**src/rtl/btb_pkg.sv**
```systemverilog
// Shared types and helpers for the set-associative branch target buffer.
package btb_pkg;

  // 2-bit saturating direction counter; MSB is the taken prediction.
  typedef logic [1:0] ctr_t;

  localparam ctr_t CTR_INIT_ALLOC = 2'b10;
  localparam ctr_t CTR_RESET      = 2'b01;

  // Move the counter one step toward the resolved direction, saturating at both ends.
  function automatic ctr_t sat_update(input ctr_t ctr, input logic taken);
    ctr_t result;
    result = ctr;
    if (taken) begin
      if (ctr != 2'b11) result = ctr + 2'b01;
    end else begin
      if (ctr != 2'b00) result = ctr - 2'b01;
    end
    return result;
  endfunction

endpackage

```
**src/rtl/btb_assoc_core_if.sv**
```systemverilog
// Fetch-side lookup, execute-side update and flush bundle for btb_assoc_core.
interface btb_assoc_core_if #(
  parameter int PC_W     = 32,
  parameter int TARGET_W = 32,
  parameter int NUM_WAYS = 2
);
  localparam int WAY_W = (NUM_WAYS > 1) ? $clog2(NUM_WAYS) : 1;

  logic                lk_valid_i;
  logic [PC_W-1:0]     lk_pc_i;
  logic                lk_valid_o;
  logic                lk_hit_o;
  logic [WAY_W-1:0]    lk_way_o;
  logic [TARGET_W-1:0] lk_target_o;
  logic                lk_taken_o;
  logic                upd_valid_i;
  logic [PC_W-1:0]     upd_pc_i;
  logic [TARGET_W-1:0] upd_target_i;
  logic                upd_taken_i;
  logic                flush_i;

  modport master (
    output lk_valid_i, lk_pc_i, upd_valid_i, upd_pc_i, upd_target_i, upd_taken_i, flush_i,
    input  lk_valid_o, lk_hit_o, lk_way_o, lk_target_o, lk_taken_o
  );

  modport slave (
    input  lk_valid_i, lk_pc_i, upd_valid_i, upd_pc_i, upd_target_i, upd_taken_i, flush_i,
    output lk_valid_o, lk_hit_o, lk_way_o, lk_target_o, lk_taken_o
  );

endinterface

```
**src/rtl/btb_victim_sel.sv**
```systemverilog
// Picks the way to allocate into: first free way, otherwise the round-robin pointer.
module btb_victim_sel
  import btb_pkg::*;
#(
  parameter int NUM_WAYS = 2,
  parameter int WAY_W    = 1
) (
  input  logic [NUM_WAYS-1:0] valid_i,
  input  logic [WAY_W-1:0]    ptr_i,
  output logic [WAY_W-1:0]    victim_o,
  output logic                from_ptr_o
);

  // Scan from the top down so the lowest-numbered invalid way is the last one written.
  always_comb begin
    victim_o   = ptr_i;
    from_ptr_o = 1'b1;
    for (int w = NUM_WAYS - 1; w >= 0; w--) begin
      if (!valid_i[w]) begin
        victim_o   = WAY_W'(w);
        from_ptr_o = 1'b0;
      end
    end
  end

endmodule

```
**src/rtl/btb_assoc_core.sv**
```systemverilog
// N-way set-associative branch target buffer: one-cycle registered lookup,
// single training port with allocate-on-taken-miss and round-robin replacement.
module btb_assoc_core
  import btb_pkg::*;
#(
  parameter int NUM_SETS = 8,
  parameter int NUM_WAYS = 2,
  parameter int PC_W     = 32,
  parameter int TARGET_W = 32
) (
  input logic             clk,
  input logic             rst_n,
  btb_assoc_core_if.slave bus
);

  localparam int IDX_W = $clog2(NUM_SETS);
  localparam int TAG_W = PC_W - IDX_W - 2;
  localparam int WAY_W = (NUM_WAYS > 1) ? $clog2(NUM_WAYS) : 1;

  typedef struct packed {
    logic                valid;
    logic [TAG_W-1:0]    tag;
    logic [TARGET_W-1:0] target;
    ctr_t                ctr;
  } entry_t;

  // Storage split so that only valid bits, counters and pointers carry a reset.
  logic [NUM_WAYS-1:0] valid_q  [NUM_SETS];
  ctr_t                ctr_q    [NUM_SETS][NUM_WAYS];
  logic [TAG_W-1:0]    tag_q    [NUM_SETS][NUM_WAYS];
  logic [TARGET_W-1:0] target_q [NUM_SETS][NUM_WAYS];
  logic [WAY_W-1:0]    ptr_q    [NUM_SETS];

  logic                lkValid_q, lkHit_q, lkTaken_q;
  logic [WAY_W-1:0]    lkWay_q;
  logic [TARGET_W-1:0] lkTarget_q;
  logic                lkHit_d, lkTaken_d;
  logic [WAY_W-1:0]    lkWay_d;
  logic [TARGET_W-1:0] lkTarget_d;

  logic [IDX_W-1:0]    lkIdx, updIdx;
  logic [TAG_W-1:0]    lkTag, updTag;
  logic                updHit;
  logic [WAY_W-1:0]    updHitWay, victimWay, wrWay, ptrNext;
  logic                victimFromPtr;
  entry_t              allocEntry;
  logic                unusedPcBits;

  assign lkIdx  = bus.lk_pc_i[IDX_W+1:2];
  assign lkTag  = bus.lk_pc_i[PC_W-1:IDX_W+2];
  assign updIdx = bus.upd_pc_i[IDX_W+1:2];
  assign updTag = bus.upd_pc_i[PC_W-1:IDX_W+2];
  assign unusedPcBits = ^{bus.lk_pc_i[1:0], bus.upd_pc_i[1:0]};

  // Lookup tag compare; descending scan makes the lowest hitting way win on a multi-hit.
  always_comb begin
    lkHit_d    = 1'b0;
    lkWay_d    = '0;
    lkTarget_d = '0;
    lkTaken_d  = 1'b0;
    for (int w = NUM_WAYS - 1; w >= 0; w--) begin
      if (bus.lk_valid_i && valid_q[lkIdx][w] && (tag_q[lkIdx][w] == lkTag)) begin
        lkHit_d    = 1'b1;
        lkWay_d    = WAY_W'(w);
        lkTarget_d = target_q[lkIdx][w];
        lkTaken_d  = ctr_q[lkIdx][w][1];
      end
    end
  end

  // Update-side tag compare, same lowest-way priority as the lookup.
  always_comb begin
    updHit    = 1'b0;
    updHitWay = '0;
    for (int w = NUM_WAYS - 1; w >= 0; w--) begin
      if (valid_q[updIdx][w] && (tag_q[updIdx][w] == updTag)) begin
        updHit    = 1'b1;
        updHitWay = WAY_W'(w);
      end
    end
  end

  btb_victim_sel #(
    .NUM_WAYS (NUM_WAYS),
    .WAY_W    (WAY_W)
  ) uVictimSel (
    .valid_i    (valid_q[updIdx]),
    .ptr_i      (ptr_q[updIdx]),
    .victim_o   (victimWay),
    .from_ptr_o (victimFromPtr)
  );

  assign wrWay   = updHit ? updHitWay : victimWay;
  assign ptrNext = (ptr_q[updIdx] == WAY_W'(NUM_WAYS - 1)) ? '0 : ptr_q[updIdx] + WAY_W'(1);
  assign allocEntry = '{valid: 1'b1, tag: updTag, target: bus.upd_target_i, ctr: CTR_INIT_ALLOC};

  // Valid bits, counters and victim pointers; flush wins over a same-cycle update.
  always_ff @(posedge clk or negedge rst_n) begin
    if (!rst_n) begin
      for (int s = 0; s < NUM_SETS; s++) begin
        valid_q[s] <= '0;
        ptr_q[s]   <= '0;
        for (int w = 0; w < NUM_WAYS; w++) ctr_q[s][w] <= CTR_RESET;
      end
    end else if (bus.flush_i) begin
      for (int s = 0; s < NUM_SETS; s++) begin
        valid_q[s] <= '0;
        ptr_q[s]   <= '0;
      end
    end else if (bus.upd_valid_i) begin
      if (updHit) begin
        ctr_q[updIdx][wrWay] <= sat_update(ctr_q[updIdx][wrWay], bus.upd_taken_i);
      end else if (bus.upd_taken_i) begin
        valid_q[updIdx][wrWay] <= allocEntry.valid;
        ctr_q[updIdx][wrWay]   <= allocEntry.ctr;
        if (victimFromPtr) ptr_q[updIdx] <= ptrNext;
      end
    end
  end

  // Tag and target arrays need no reset; a stale entry is never visible while invalid.
  always_ff @(posedge clk) begin
    if (!bus.flush_i && bus.upd_valid_i && bus.upd_taken_i) begin
      target_q[updIdx][wrWay] <= allocEntry.target;
      if (!updHit) tag_q[updIdx][wrWay] <= allocEntry.tag;
    end
  end

  // Registered lookup result, read from pre-update contents.
  always_ff @(posedge clk or negedge rst_n) begin
    if (!rst_n) begin
      lkValid_q  <= 1'b0;
      lkHit_q    <= 1'b0;
      lkWay_q    <= '0;
      lkTarget_q <= '0;
      lkTaken_q  <= 1'b0;
    end else begin
      lkValid_q  <= bus.lk_valid_i;
      lkHit_q    <= lkHit_d;
      lkWay_q    <= lkWay_d;
      lkTarget_q <= lkTarget_d;
      lkTaken_q  <= lkTaken_d;
    end
  end

  assign bus.lk_valid_o  = lkValid_q;
  assign bus.lk_hit_o    = lkHit_q;
  assign bus.lk_way_o    = lkWay_q;
  assign bus.lk_target_o = lkTarget_q;
  assign bus.lk_taken_o  = lkTaken_q;

endmodule

```
**src/flat_wrapper.sv**
```systemverilog
// flat-port wrapper written by rule: the top's interface ports become plain ports
module btb_assoc_core_flat import btb_pkg::*;
#(
  parameter int NUM_SETS = 8,
  parameter int NUM_WAYS = 2,
  parameter int PC_W     = 32,
  parameter int TARGET_W = 32
)
  (clk, rst_n, bus_lk_valid_i, bus_lk_pc_i, bus_upd_valid_i, bus_upd_pc_i, bus_upd_target_i, bus_upd_taken_i, bus_flush_i, bus_lk_valid_o, bus_lk_hit_o, bus_lk_way_o, bus_lk_target_o, bus_lk_taken_o);
  btb_assoc_core_if #(.PC_W(PC_W), .TARGET_W(TARGET_W), .NUM_WAYS(NUM_WAYS)) bus_i ();
  input logic clk;
  input logic rst_n;
  input wire logic [$bits(bus_i.lk_valid_i)-1:0] bus_lk_valid_i;
  input wire logic [$bits(bus_i.lk_pc_i)-1:0] bus_lk_pc_i;
  input wire logic [$bits(bus_i.upd_valid_i)-1:0] bus_upd_valid_i;
  input wire logic [$bits(bus_i.upd_pc_i)-1:0] bus_upd_pc_i;
  input wire logic [$bits(bus_i.upd_target_i)-1:0] bus_upd_target_i;
  input wire logic [$bits(bus_i.upd_taken_i)-1:0] bus_upd_taken_i;
  input wire logic [$bits(bus_i.flush_i)-1:0] bus_flush_i;
  output wire logic [$bits(bus_i.lk_valid_o)-1:0] bus_lk_valid_o;
  output wire logic [$bits(bus_i.lk_hit_o)-1:0] bus_lk_hit_o;
  output wire logic [$bits(bus_i.lk_way_o)-1:0] bus_lk_way_o;
  output wire logic [$bits(bus_i.lk_target_o)-1:0] bus_lk_target_o;
  output wire logic [$bits(bus_i.lk_taken_o)-1:0] bus_lk_taken_o;
  assign bus_i.lk_valid_i = bus_lk_valid_i;
  assign bus_i.lk_pc_i = bus_lk_pc_i;
  assign bus_i.upd_valid_i = bus_upd_valid_i;
  assign bus_i.upd_pc_i = bus_upd_pc_i;
  assign bus_i.upd_target_i = bus_upd_target_i;
  assign bus_i.upd_taken_i = bus_upd_taken_i;
  assign bus_i.flush_i = bus_flush_i;
  assign bus_lk_valid_o = bus_i.lk_valid_o;
  assign bus_lk_hit_o = bus_i.lk_hit_o;
  assign bus_lk_way_o = bus_i.lk_way_o;
  assign bus_lk_target_o = bus_i.lk_target_o;
  assign bus_lk_taken_o = bus_i.lk_taken_o;
  btb_assoc_core #(.NUM_SETS(NUM_SETS), .NUM_WAYS(NUM_WAYS), .PC_W(PC_W), .TARGET_W(TARGET_W)) u_core (.clk(clk), .rst_n(rst_n), .bus(bus_i));
endmodule
```
**config.mk**
```make
export PLATFORM = ihp-sg13g2
export DESIGN_NAME = btb_assoc_core_flat
export DESIGN_NICKNAME = d
export VERILOG_FILES = /design/src/rtl/btb_pkg.sv /design/src/rtl/btb_assoc_core_if.sv /design/src/rtl/btb_victim_sel.sv /design/src/rtl/btb_assoc_core.sv /design/src/flat_wrapper.sv
export SDC_FILE = /design/constraint.sdc
export NUM_CORES = 1
export LEC_CHECK = 0
export ABC_AREA = 1
export BUFFER_PORTS_ARGS = -buffer_cell sg13g2_buf_2
export CELL_PAD_IN_SITES_DETAIL_PLACEMENT = 0
export CELL_PAD_IN_SITES_GLOBAL_PLACEMENT = 2
export CORE_UTILIZATION = 45
export CTS_CLUSTER_DIAMETER = 120
export DETAILED_ROUTE_END_ITERATION = 10
export HOLD_SLACK_MARGIN = 0.1
export PLACE_DENSITY = 0.88
export SYNTH_ARGS = -nofsm -noshare
export SYNTH_HDL_FRONTEND = slang
export SYNTH_SLANG_ARGS = --single-unit
```
**constraint.sdc**
```tcl
create_clock -name clk -period 5.6 [get_ports clk]
set_input_delay 1.12 -clock clk [delete_from_list [all_inputs] [get_ports clk]]
set_output_delay 1.12 -clock clk [all_outputs]
set_load 0.005 [all_outputs]
```
==> reports/summary.txt, run 1 <==
Most frequent cells in the layout: nand2_1 (1634), o21ai_1 (1435), dfrbpq_1 (1036), tiehi (944), buf_1 (771)
Clock transition at the registers of the reported paths: 0.02 ns
Maximum vdd drop: 5410 uV
Max-cap viol count: 0
Max-fanout violation count: 1
# setup viols final: 0
Core ar.: 228000 sq um
Area Overhead vs Synth: 13.6%
TritonCTS buffer count: 180
CTS tree: done
CTS resizes: 0
FF-to-FF End: u_core.bus.lk_target_o[7]$_DFF_PN0_
Post-Syn Instances: 6918
Share of layout cells above drive strength 1: 6.94%
Final Max Slew Viols: 0
Routed wire length: 260 mm
Initial drt markers: 3299
Vias: 51100
Io pins: 138
Vias per inst: 6.04
R2R setup slack: 2.49 ns
Overall power: 20.0 mW
Setup TNS: 0 ns
Drt pass-1 iters: 5
Overflow after GRT: 0
Crit Path Class: in -> reg
Layout Nets: 8569
Crit path required time: 5.88 ns
Slew @ Worst Pin: 0.811 ns
CTS Buffer Depth: 4
Cells on worst reg2reg path: 12
Well Taps: 0
Dpl ws: 0.517 ns
FP Rows: 126
CTS Root Cell: buf_16
Post-Syn Area per Cell: 15.0 sq um
Final period util: 82.3%
FF+latch count, synth: 1036
Clock Skews: 0.0309 ns
N_diodes: 0
Sink Count: 1036
Run status: complete, but fails checks
Vias in the first global route: 49300
LEAKAGE: 7460 nW
DRC Markers: 0
RR Startpoint: u_core.tag_q[0][28]$_DFFE_PP_
RSZ-0062 raised after global routing: false
Failing checks: max-fanout violations
Most common cell after layout, fill and taps aside: nand2_1
Routed Antenna Nets: 0
Final hold vios: 0
Minimum clock period after layout: 4.61 ns
Worst skew pair latency: 0.43 ns
Mean routed wirelength per cell: 30.7 um
Die H: 515 um
Fmax: 0.217 GHz
GPL Wtd Cong: 0.513
Register area share after synthesis: 49.0%
Horiz. Die Dim: 515 um
Die area: 265000 sq um
GR Util All Layers: 12.4%
Synth Warn #: 1
Initial Util: 45.4%
Pin count of the biggest net entering global routing: 17
Rel. slew slack: 67.7%
Port Buffers: 133
Hold_sp: u_core.target_q[0][5]$_DFFE_PP_
H-tree levels: 5
Initial antenna violation count: 3
PnR worst setup slack: 0.991 ns
Worst Hold Path EP: u_core.target_q[0][5]$_DFFE_PP_
Hold Path Stages: 2
Setup Buffers After CTS: 0
HPWL Detailed: 200 mm
Worst EP arrival: 4.89 ns
Post-synth cell types: 37
Mapped Area: 104000 sq um
Top_reg_cell synth: dfrbpq_1
CP endpoint kind: register
Worst Hold Class: reg -> reg
Startpoint types: primary input
Hold buffers post-CTS: 0
First-pass GRT wire length: 377 mm
CP Max Fanout: 8
Cell Pwr Density: 170 nW/um^2
## cells in the mapped netlist, drive strengths merged (6+ instances only)
| cell type | instances | area, sq um |
|---|---|---|
| nor3 | 70 | 722 |
| a21oi | 523 | 4760 |
| nand3b | 6 | 76.2 |
| nand2 | 1708 | 12700 |
| nand2b | 117 | 1060 |
| xnor2 | 23 | 334 |
| nand4 | 22 | 240 |
| nor4 | 14 | 152 |
| or2 | 6 | 54.4 |
| nor2 | 314 | 2430 |
| a21o | 34 | 432 |
| inv | 507 | 2830 |
| dfrbpq | 1036 | 50800 |
| nand3 | 335 | 3040 |
| o21ai | 1435 | 13000 |
| a22oi | 68 | 738 |
| mux2 | 7 | 127 |
| buf | 599 | 9330 |
| and2 | 39 | 354 |
| nor2b | 44 | 403 |
## kinds of logic after synthesis
family / Yosys count / synth area share [%]
AND/OR/NAND/NOR: 2677 / 20.5
XOR/XNOR: 27 / 0.378
AO/OA/AOI/OAI: 2064 / 18.3
flip-flops: 1036 / 49.0
buffers and inverters: 1106 / 11.7
multiplexers: 7 / 0.123
other: 1 / 0.00700
## area by class of cell
class | count | area [sq um]
fillers | 13400 | 111000
flip-flops and latches | 1036 | 50800
clock inverters | 1 | 5.44
repair buffers | 1023 | 8200
multi-input cells | 4775 | 40800
clock buffers | 185 | 8390
inverters | 507 | 2830
tie cells | 944 | 6850
## metrics by stage
| step | util, % | hold WS, ns | std cells | cell area, sq um |
|---|---|---|---|---|
| global route | 51.6 | 0.295 | 8471 | 118000 |
| floorplan | - | 0.267 | 7861 | 111000 |
| detailed placement | 47.9 | 0.280 | 8285 | 109000 |
| CTS | 51.6 | 0.289 | 8471 | 118000 |
| finish | 51.6 | 0.286 | 8471 | 118000 |
| global placement | 47.9 | 0.276 | 8285 | 109000 |
## flip-flops by register name, indices dropped and copies added, names as in the netlist
register                flops
u_core.bus.lk_valid_o       1
u_core.ctr_q               32
u_core.target_q           512
u_core.tag_q              432
u_core.ptr_q                8
u_core.valid_q             16
u_core.bus.lk_taken_o       1
u_core.bus.lk_way_o         1
u_core.bus.lk_target_o     32
u_core.bus.lk_hit_o         1
## worst max path at each step
stage,start,endpoint,slack (ns),cells past startpoint
global route,bus_lk_pc_i[4],u_core.bus.lk_target_o[7]$_DFF_PN0_,0.78,18
CTS,bus_lk_pc_i[4],u_core.bus.lk_target_o[7]$_DFF_PN0_,1.08,18
finish,bus_lk_pc_i[4],u_core.bus.lk_target_o[7]$_DFF_PN0_,0.99,16
global placement,bus_upd_pc_i[2],u_core.target_q[7][42]$_DFFE_PP_,0.58,23
detailed placement,bus_lk_pc_i[4],u_core.bus.lk_target_o[28]$_DFF_PN0_,0.52,17
floorplan,bus_upd_pc_i[2],u_core.tag_q[0][44]$_DFFE_PP_,2.62,24
## metal layers
| metal | vias up | wire (um) | track usage (%) | share of wire [%] |
|---|---|---|---|---|
| Metal1 | 25700 | - | - | - |
| Metal2 | 23900 | 129000 | 29.3 | 50 |
| Metal3 | 1501 | 118000 | 20.5 | 45 |
| Metal4 | 50 | 12200 | 0.291 | 4.7 |
| Metal5 | - | 739 | 0.0792 | 0.28 |
## worst max-delay path: stages
cell and delay (ns):
buf_2 0.18, inv_1 0.28, buf_4 0.22, buf_2 0.17
buf_1 0.16, a21oi_1 0.11, a22oi_1 0.09, o21ai_1 0.28
xnor2_1 0.27, nand3_1 0.12, nor3_1 0.40, nand2_1 0.51
nand2_1 0.46, buf_4 0.25, buf_4 0.14, o21ai_1 0.09
## where the power goes
part / internal (mW) / switching, mW / total [mW]
registers: 11.0 / 0.287 / 11.3
logic: 0.497 / 1.02 / 1.51
clock network: 4.81 / 2.43 / 7.24
total: 16.3 / 3.73 / 20.0
Power figures use the tool's default switching activity.
==> inputs of run 2 (changes only) <==
--- a/config.mk
+++ b/config.mk
@@ -9,11 +9,11 @@
 export BUFFER_PORTS_ARGS = -buffer_cell sg13g2_buf_2
 export CELL_PAD_IN_SITES_DETAIL_PLACEMENT = 0
 export CELL_PAD_IN_SITES_GLOBAL_PLACEMENT = 2
-export CORE_UTILIZATION = 45
+export CORE_UTILIZATION = 42
 export CTS_CLUSTER_DIAMETER = 120
 export DETAILED_ROUTE_END_ITERATION = 10
 export HOLD_SLACK_MARGIN = 0.1
-export PLACE_DENSITY = 0.88
+export PLACE_DENSITY = 0.83
 export SYNTH_ARGS = -nofsm -noshare
 export SYNTH_HDL_FRONTEND = slang
 export SYNTH_SLANG_ARGS = --single-unit
==> constraint.sdc (replaced) <==
create_clock -name clk -period 4.6 [get_ports clk]
set_input_delay 0.92 -clock clk [delete_from_list [all_inputs] [get_ports clk]]
set_output_delay 0.92 -clock clk [all_outputs]
set_load 0.005 [all_outputs]
==> run 2 against run 1 <==
The flow still finishes with violations (max-fanout violations). Via count shrank 0.88%. Register-to-register slack lost 0.60 ns. Final cell count grew 0.79%. Worst hold slack is essentially flat. Combinational power grew 24%. Count of clock-buffer cells in the layout shrank 4. Worst setup slack lost 0.37 ns. Sequential cell count is the same. Wire length grew 1.6%. Clock power grew 20%. Total power grew 21%. Core utilization shrank 3.0 points. Largest power group unchanged.
==> reports/summary.txt, run 2 (synthesized netlist as in run 1, its figures left out) <==
Well Taps: 0
First-pass GRT wire length: 381 mm
Max reg flops: 512
CP endpoint kind: register
Routed Antenna Nets: 0
Initial Util: 42.2%
Final Max Slew Viols: 0
Slew @ Worst Pin: 0.516 ns
Hold Path Stages: 2
FP Rows: 131
Worst EP arrival: 4.21 ns
Final period util: 86.5%
Cell breakdown of the critical path: buf_2 -> inv_1 -> buf_2 -> buf_8 -> buf_1 -> buf_1 -> a21oi_1 -> o21ai_1 -> nand3_1 -> nand2_1 -> nor2_1 -> a21oi_1 -> nand2_1 -> nor4_1 -> nand4_1 -> nor3_1 -> buf_1 -> nand2_1 -> buf_4 -> buf_1 -> o21ai_1
Routed wire length: 264 mm
Run status: complete, but fails checks
GR Util All Layers: 11.7%
Fmax: 0.251 GHz
Layout Nets: 8639
Startpoint types: primary input
Drt pass-1 iters: 5
Pin count of the biggest net entering global routing: 17
RR Startpoint: u_core.tag_q[6][30]$_DFFE_PP_
Fillers: 14800
CTS tree: done
Horiz. Die Dim: 532 um
Buf+Inv Stages, Crit Path: 9
Setup Buffers After CTS: 0
CTS resizes: 0
LEAKAGE: 8450 nW
Final hold vios: 0
CP Max Fanout: 8
FF+latch area: 50800 sq um
Clock Skews: 0.0280 ns
Worst Hold Class: reg -> reg
Top delay family on crit path: buffers and inverters
DRC Markers: 0
Share of layout cells above drive strength 1: 8.51%
CTS Buffer Depth: 4
Crit path required time: 4.83 ns
Failing checks: max-fanout violations
Die H: 532 um
Max-fanout violation count: 1
Crit Path Class: in -> reg
Hold buffers post-CTS: 0
GPL Wtd Cong: 0.524
Minimum clock period after layout: 3.98 ns
Most common cell after layout, fill and taps aside: nand2_1
Worst Hold Path EP: u_core.target_q[6][8]$_DFFE_PP_
FF-to-FF End: u_core.tag_q[4][38]$_DFFE_PP_
Hold_sp: u_core.target_q[6][8]$_DFFE_PP_
Core ar.: 246000 sq um
CTS Root Cell: buf_16
RSZ-0062 raised after global routing: false
Vias: 50700
Layout Utilization: 48.6%
Initial antenna violation count: 3
Cell Pwr Density: 203 nW/um^2
Area occupied by multi-input gates: 40800 sq um
N_diodes: 0
CP max stage cell: inv_1
Area Overhead vs Synth: 15.2%
H-tree levels: 5
HPWL Detailed: 204 mm
Initial drt markers: 3070
# setup viols final: 0
Most used cell, CP: buf_1
TritonCTS buffer count: 179
Rel. slew slack: 79.4%
Setup TNS: 0 ns
Largest registers: u_core.target_q (512), u_core.tag_q (432)
Most frequent cells in the layout: nand2_1 (1634), o21ai_1 (1435), dfrbpq_1 (1036), tiehi (944), buf_1 (700)
Max-cap viol count: 0
Die area: 283000 sq um
Vias in the first global route: 49500
Mean routed wirelength per cell: 31.0 um
Port Buffers: 133
Biggest register: u_core.target_q
Vias per inst: 5.94
Cells on worst reg2reg path: 18
Clock transition at the registers of the reported paths: 0.02 ns
Slowest cell delay on critical path: 0.33 ns
Overflow after GRT: 0
Worst skew pair latency: 0.43 ns
R2R setup slack: 1.89 ns
Maximum vdd drop: 12500 uV
Sink Count: 1036
Io pins: 138
-- run 2: cell types whose count changed in the layout (fill, tap and decap cells not counted), sizes merged --
| cell | before | now |
|---|---|---|
| buf | 1208 | 1275 |
-- run 2: report_power, final --
part	internal, mW	switching [mW]
combinational	0.623	1.25
sequential	13.4	0.355
clock	5.73	2.94
-- run 2: final cells by class --
cell class	count	area share, %
clock buffers	181	6.87
clock inverters	1	0.00911
inverters	507	2.37
multi-input cells	4775	34.1
flip-flops and latches	1036	42.5
tie cells	944	5.73
repair buffers	1094	8.43
-- run 2: through the flow --
step | worst slack (ns) | power [mW] | cell area, sq um | std cells | hold slack [ns]
finish | 0.622 | 24.3 | 119000 | 8538 | 0.286
global route | 0.432 | 25.0 | 119000 | 8538 | 0.299
CTS | 0.723 | 24.3 | 119000 | 8538 | 0.289
detailed placement | 0.218 | 15.7 | 111000 | 8356 | 0.281
global placement | 0.219 | 15.6 | 111000 | 8353 | 0.277
floorplan | 1.82 | 15.1 | 111000 | 7861 | 0.267
-- run 2: how the worst max path moves through the flow --
stage	cells after the start	from	to
5_1_grt	22	bus_upd_pc_i[3]	u_core.tag_q[4][31]$_DFFE_PP_
3_3_place_gp	22	bus_upd_pc_i[3]	u_core.tag_q[4][36]$_DFFE_PP_
6_report	21	bus_lk_pc_i[2]	u_core.bus.lk_target_o[4]$_DFF_PN0_
2_1_floorplan	24	bus_upd_pc_i[2]	u_core.tag_q[0][44]$_DFFE_PP_
3_5_place_dp	21	bus_lk_pc_i[2]	u_core.bus.lk_target_o[4]$_DFF_PN0_
4_1_cts	22	bus_upd_pc_i[3]	u_core.tag_q[4][38]$_DFFE_PP_
-- run 2: worst register-to-register path, stage by stage, from the launching register on --
cell and delay [ns]:
dfrbpq_1 0.18, inv_1 0.06, o21ai_1 0.08, nor2_1 0.17, a21oi_1 0.27, nor2_1 0.10
nand2_1 0.09, nor2_2 0.08, nand2_2 0.06, nor2_2 0.07, nand2_2 0.20, nand2_2 0.15
buf_4 0.14, nand2_2 0.06, inv_2 0.05, nand2_1 0.35, buf_2 0.19, buf_1 0.15
o21ai_1 0.11
-- run 2: routing by layer --
metal / part of all wire (%) / vias to the layer above / routed length [um] / GRT usage, %
Metal1: - / 25800 / - / -
Metal4: 4.1 / 29 / 10800 / 0.301
Metal5: 0.085 / - / 224 / 0
Metal3: 46 / 1306 / 122000 / 19.9
Metal2: 50 / 23500 / 131000 / 27.3
==> inputs of run 3 (changes only) <==
--- a/config.mk
+++ b/config.mk
@@ -14,6 +14,8 @@
 export DETAILED_ROUTE_END_ITERATION = 10
 export HOLD_SLACK_MARGIN = 0.1
 export PLACE_DENSITY = 0.83
+export SKIP_CTS_REPAIR_TIMING = 1
 export SYNTH_ARGS = -nofsm -noshare
 export SYNTH_HDL_FRONTEND = slang
+export SYNTH_HIERARCHICAL = 1
 export SYNTH_SLANG_ARGS = --single-unit
==> run 3 against run 2 <==
The flow still finishes with violations (max-fanout violations). Synthesized area up 0.23%. Total power rose by 1.2%. Non-clock buffer count is 46 lower. Worst hold slack improved by 0.0015 ns. Core utilization decreased by 0.45 points. Largest power group unchanged. Highest routed layer unchanged.
==> reports/summary.txt, run 3 <==
Run status: complete, but fails checks
Failing checks: max-fanout violations
Cell Pwr Density: 207 nW/um^2
Fmax: 0.240 GHz
Worst skew pair latency: 0.43 ns
Yosys top cell area share: 48.8%
Initial drt markers: 2751
Buf+Inv Stages, Crit Path: 6
Worst Hold Class: reg -> reg
LEAKAGE: 8520 nW
CP endpoint kind: register
Io pins: 138
H-tree levels: 5
Worst EP arrival: 4.45 ns
Stages on worst setup path: 22
Core ar.: 246000 sq um
Vias per inst: 5.92
First-pass GRT wire length: 381 mm
Seq pwr share: 56.4%
Routed Antenna Nets: 0
Most frequent cells in the layout: nand2_1 (1451), dfrbpq_1 (1036), o21ai_1 (1007), tiehi (944), a21oi_1 (905)
Horiz. Die Dim: 532 um
Biggest register: u_core/target_q
Post-Syn Area per Cell: 14.8 sq um
Mean routed wirelength per cell: 30.8 um
Routed wire length: 264 mm
Final hold vios: 0
FF+latch count, synth: 1036
Most common cell after layout, fill and taps aside: nand2_1
Startpoint types: primary input
Die area: 283000 sq um
Layout Nets: 8650
Die H: 532 um
Sink Count: 1036
Register area share after synthesis: 48.8%
HPWL Detailed: 207 mm
TritonCTS buffer count: 179
RR Startpoint: u_core/tag_q[7][2]$_DFFE_PP_
Synth top cells by count: nand2_1 (1451), dfrbpq_1 (1036), o21ai_1 (1007)
Rel. slew slack: 77.0%
Max reg flops: 512
Final cell count without fillers: 8557
GPL Wtd Cong: 0.528
Clock transition at the registers of the reported paths: 0.02 ns
Initial antenna violation count: 0
Top-count cell post-synth: nand2_1
Share of layout cells above drive strength 1: 7.27%
Largest area contributor in the netlist: dfrbpq_1
Worst setup path end: u_core/tag_q[0][31]$_DFFE_PP_
Mapped Area: 104000 sq um
Post-synth cell types: 36
RSZ-0062 raised after global routing: false
Slowest cell delay on critical path: 0.49 ns
NetSw: 4.65 mW
Setup TNS: 0 ns
Clock share of power: 35.3%
Crit Path Class: in -> reg
Placed Instances: 8367
Largest registers: u_core/target_q (512), u_core/tag_q (432)
Synth top area cells: dfrbpq_1 (49%), nand2_1 (10%), o21ai_1 (8.8%)
DRC Markers: 0
Crit path required time: 4.88 ns
Synth Warn #: 5
R2R setup slack: 1.70 ns
Cells on worst reg2reg path: 16
Combinational share of power: 8.3%
Max-cap viol count: 0
Final period util: 90.7%
Slew @ Worst Pin: 0.577 ns
Cell breakdown of the critical path: buf_2 -> nor3_2 -> buf_2 -> buf_1 -> nand2_1 -> o21ai_1 -> nor2_1 -> nand2_2 -> xnor2_1 -> nand2_1 -> nor2_1 -> nand2_2 -> nor2_2 -> nand2_2 -> nand2_2 -> buf_2 -> nand2_2 -> nor2_2 -> nand2_1 -> buf_8 -> buf_2 -> o21ai_1
Area Overhead vs Synth: 14.0%
CTS tree: done
Setup crit start: bus_upd_pc_i[4]
Port Buffers: 133
Minimum clock period after layout: 4.17 ns
CP max stage cell: nor3_2
FP Rows: 131
Most used cell, CP: nand2_2
Max-fanout violation count: 2
CP Max Fanout: 8
Vias: 50700
# setup viols final: 0
Well Taps: 0
Net Sw Frac: 18.9%
Drt pass-1 iters: 5
Overflow after GRT: 0
Clock Skews: 0.0159 ns
Int Power: 19.9 mW
Pin count of the biggest net entering global routing: 17
Final Max Slew Viols: 0
Post-Syn Instances: 7009
Maximum vdd drop: 6340 uV
Vias in the first global route: 50100
Top_reg_cell synth: dfrbpq_1
GR Util All Layers: 11.8%
CTS Root Cell: buf_16
Initial Util: 42.2%
CTS Buffer Depth: 4
FF-to-FF End: u_core/tag_q[0][31]$_DFFE_PP_
Top delay family on crit path: simple AND/OR/NAND/NOR gates
## run 3: cell count changes after synthesis, moves of 29 or more
cell,change
buf_4,-74
a21o_1,-29
buf_1,+54
inv_1,-35
a21oi_1,+385
nand2b_1,+32
a22oi_1,+32
o21ai_1,-428
nand2_1,-183
buf_2,+41
and2_1,-34
nor2_1,+344
## run 3: metal layers
metal,track usage (%),share of wire [%],wire [um]
Metal2,27.3,50,131000
Metal3,19.9,46,122000
Metal4,0.376,4.2,11000
Metal5,0,0.057,150
## run 3: kinds of logic after synthesis
| kind of cell | after synthesis | synth area share, % |
|---|---|---|
| AND/OR/NAND/NOR | 2810 | 21.3 |
| AO/OA/AOI/OAI | 2022 | 17.9 |
| buffers and inverters | 1100 | 11.4 |
| flip-flops | 1036 | 48.8 |
| XOR/XNOR | 32 | 0.447 |
| multiplexers | 8 | 0.140 |
| other | 1 | 0.00698 |
## run 3: power groups by stage
stage          clock (mW)  sequential, mW  combinational, mW
6_report             8.68            13.9               2.03
5_1_grt              9.09            13.9               2.30
4_1_cts              8.74            13.9               2.01
3_5_place_dp            0            14.0               2.00
3_3_place_gp            0            13.9               1.96
2_1_floorplan           0            13.8               1.44
## run 3: worst min-delay path by stage
stage	startpoint	endpoint	slack (ns)	cells past startpoint
after detailed placement	u_core/tag_q[2][46]$_DFFE_PP_	u_core/tag_q[2][46]$_DFFE_PP_	0.28	2
after floorplan	u_core/tag_q[1][53]$_DFFE_PP_	u_core/tag_q[1][53]$_DFFE_PP_	0.27	2
after CTS	u_core/tag_q[2][46]$_DFFE_PP_	u_core/tag_q[2][46]$_DFFE_PP_	0.29	2
final	u_core/tag_q[3][40]$_DFFE_PP_	u_core/tag_q[3][40]$_DFFE_PP_	0.29	2
after global placement	u_core/tag_q[1][30]$_DFFE_PP_	u_core/tag_q[1][30]$_DFFE_PP_	0.28	2
after global routing	u_core/tag_q[4][44]$_DFFE_PP_	u_core/tag_q[4][44]$_DFFE_PP_	0.30	2
## run 3: stage by stage
step	instance area (sq um)	setup WS, ns	hold WS [ns]	utilization (%)	total power [mW]
after global placement	110000	0.0871	0.278	44.8	15.9
after global routing	118000	0.275	0.302	48.2	25.3
after detailed placement	110000	0.0370	0.282	44.8	16.0
after floorplan	111000	1.73	0.266	-	15.3
after CTS	118000	0.576	0.290	48.2	24.6
final	118000	0.429	0.287	48.2	24.6
## run 3: tightest hold or removal path, stage by stage, from the launching register on
cell      delay, ns
dfrbpq_1       0.17
nand2_1        0.04
o21ai_1        0.04
## run 3: cell type report
cell class | count | area [sq um]
diodes | 7 | 38.1
tie cells | 944 | 6850
repair buffers | 1048 | 8710
flip-flops and latches | 1036 | 50800
fillers | 14800 | 128000
multi-input cells | 4872 | 41300
clock inverters | 1 | 5.44
inverters | 467 | 2590
clock buffers | 182 | 8230
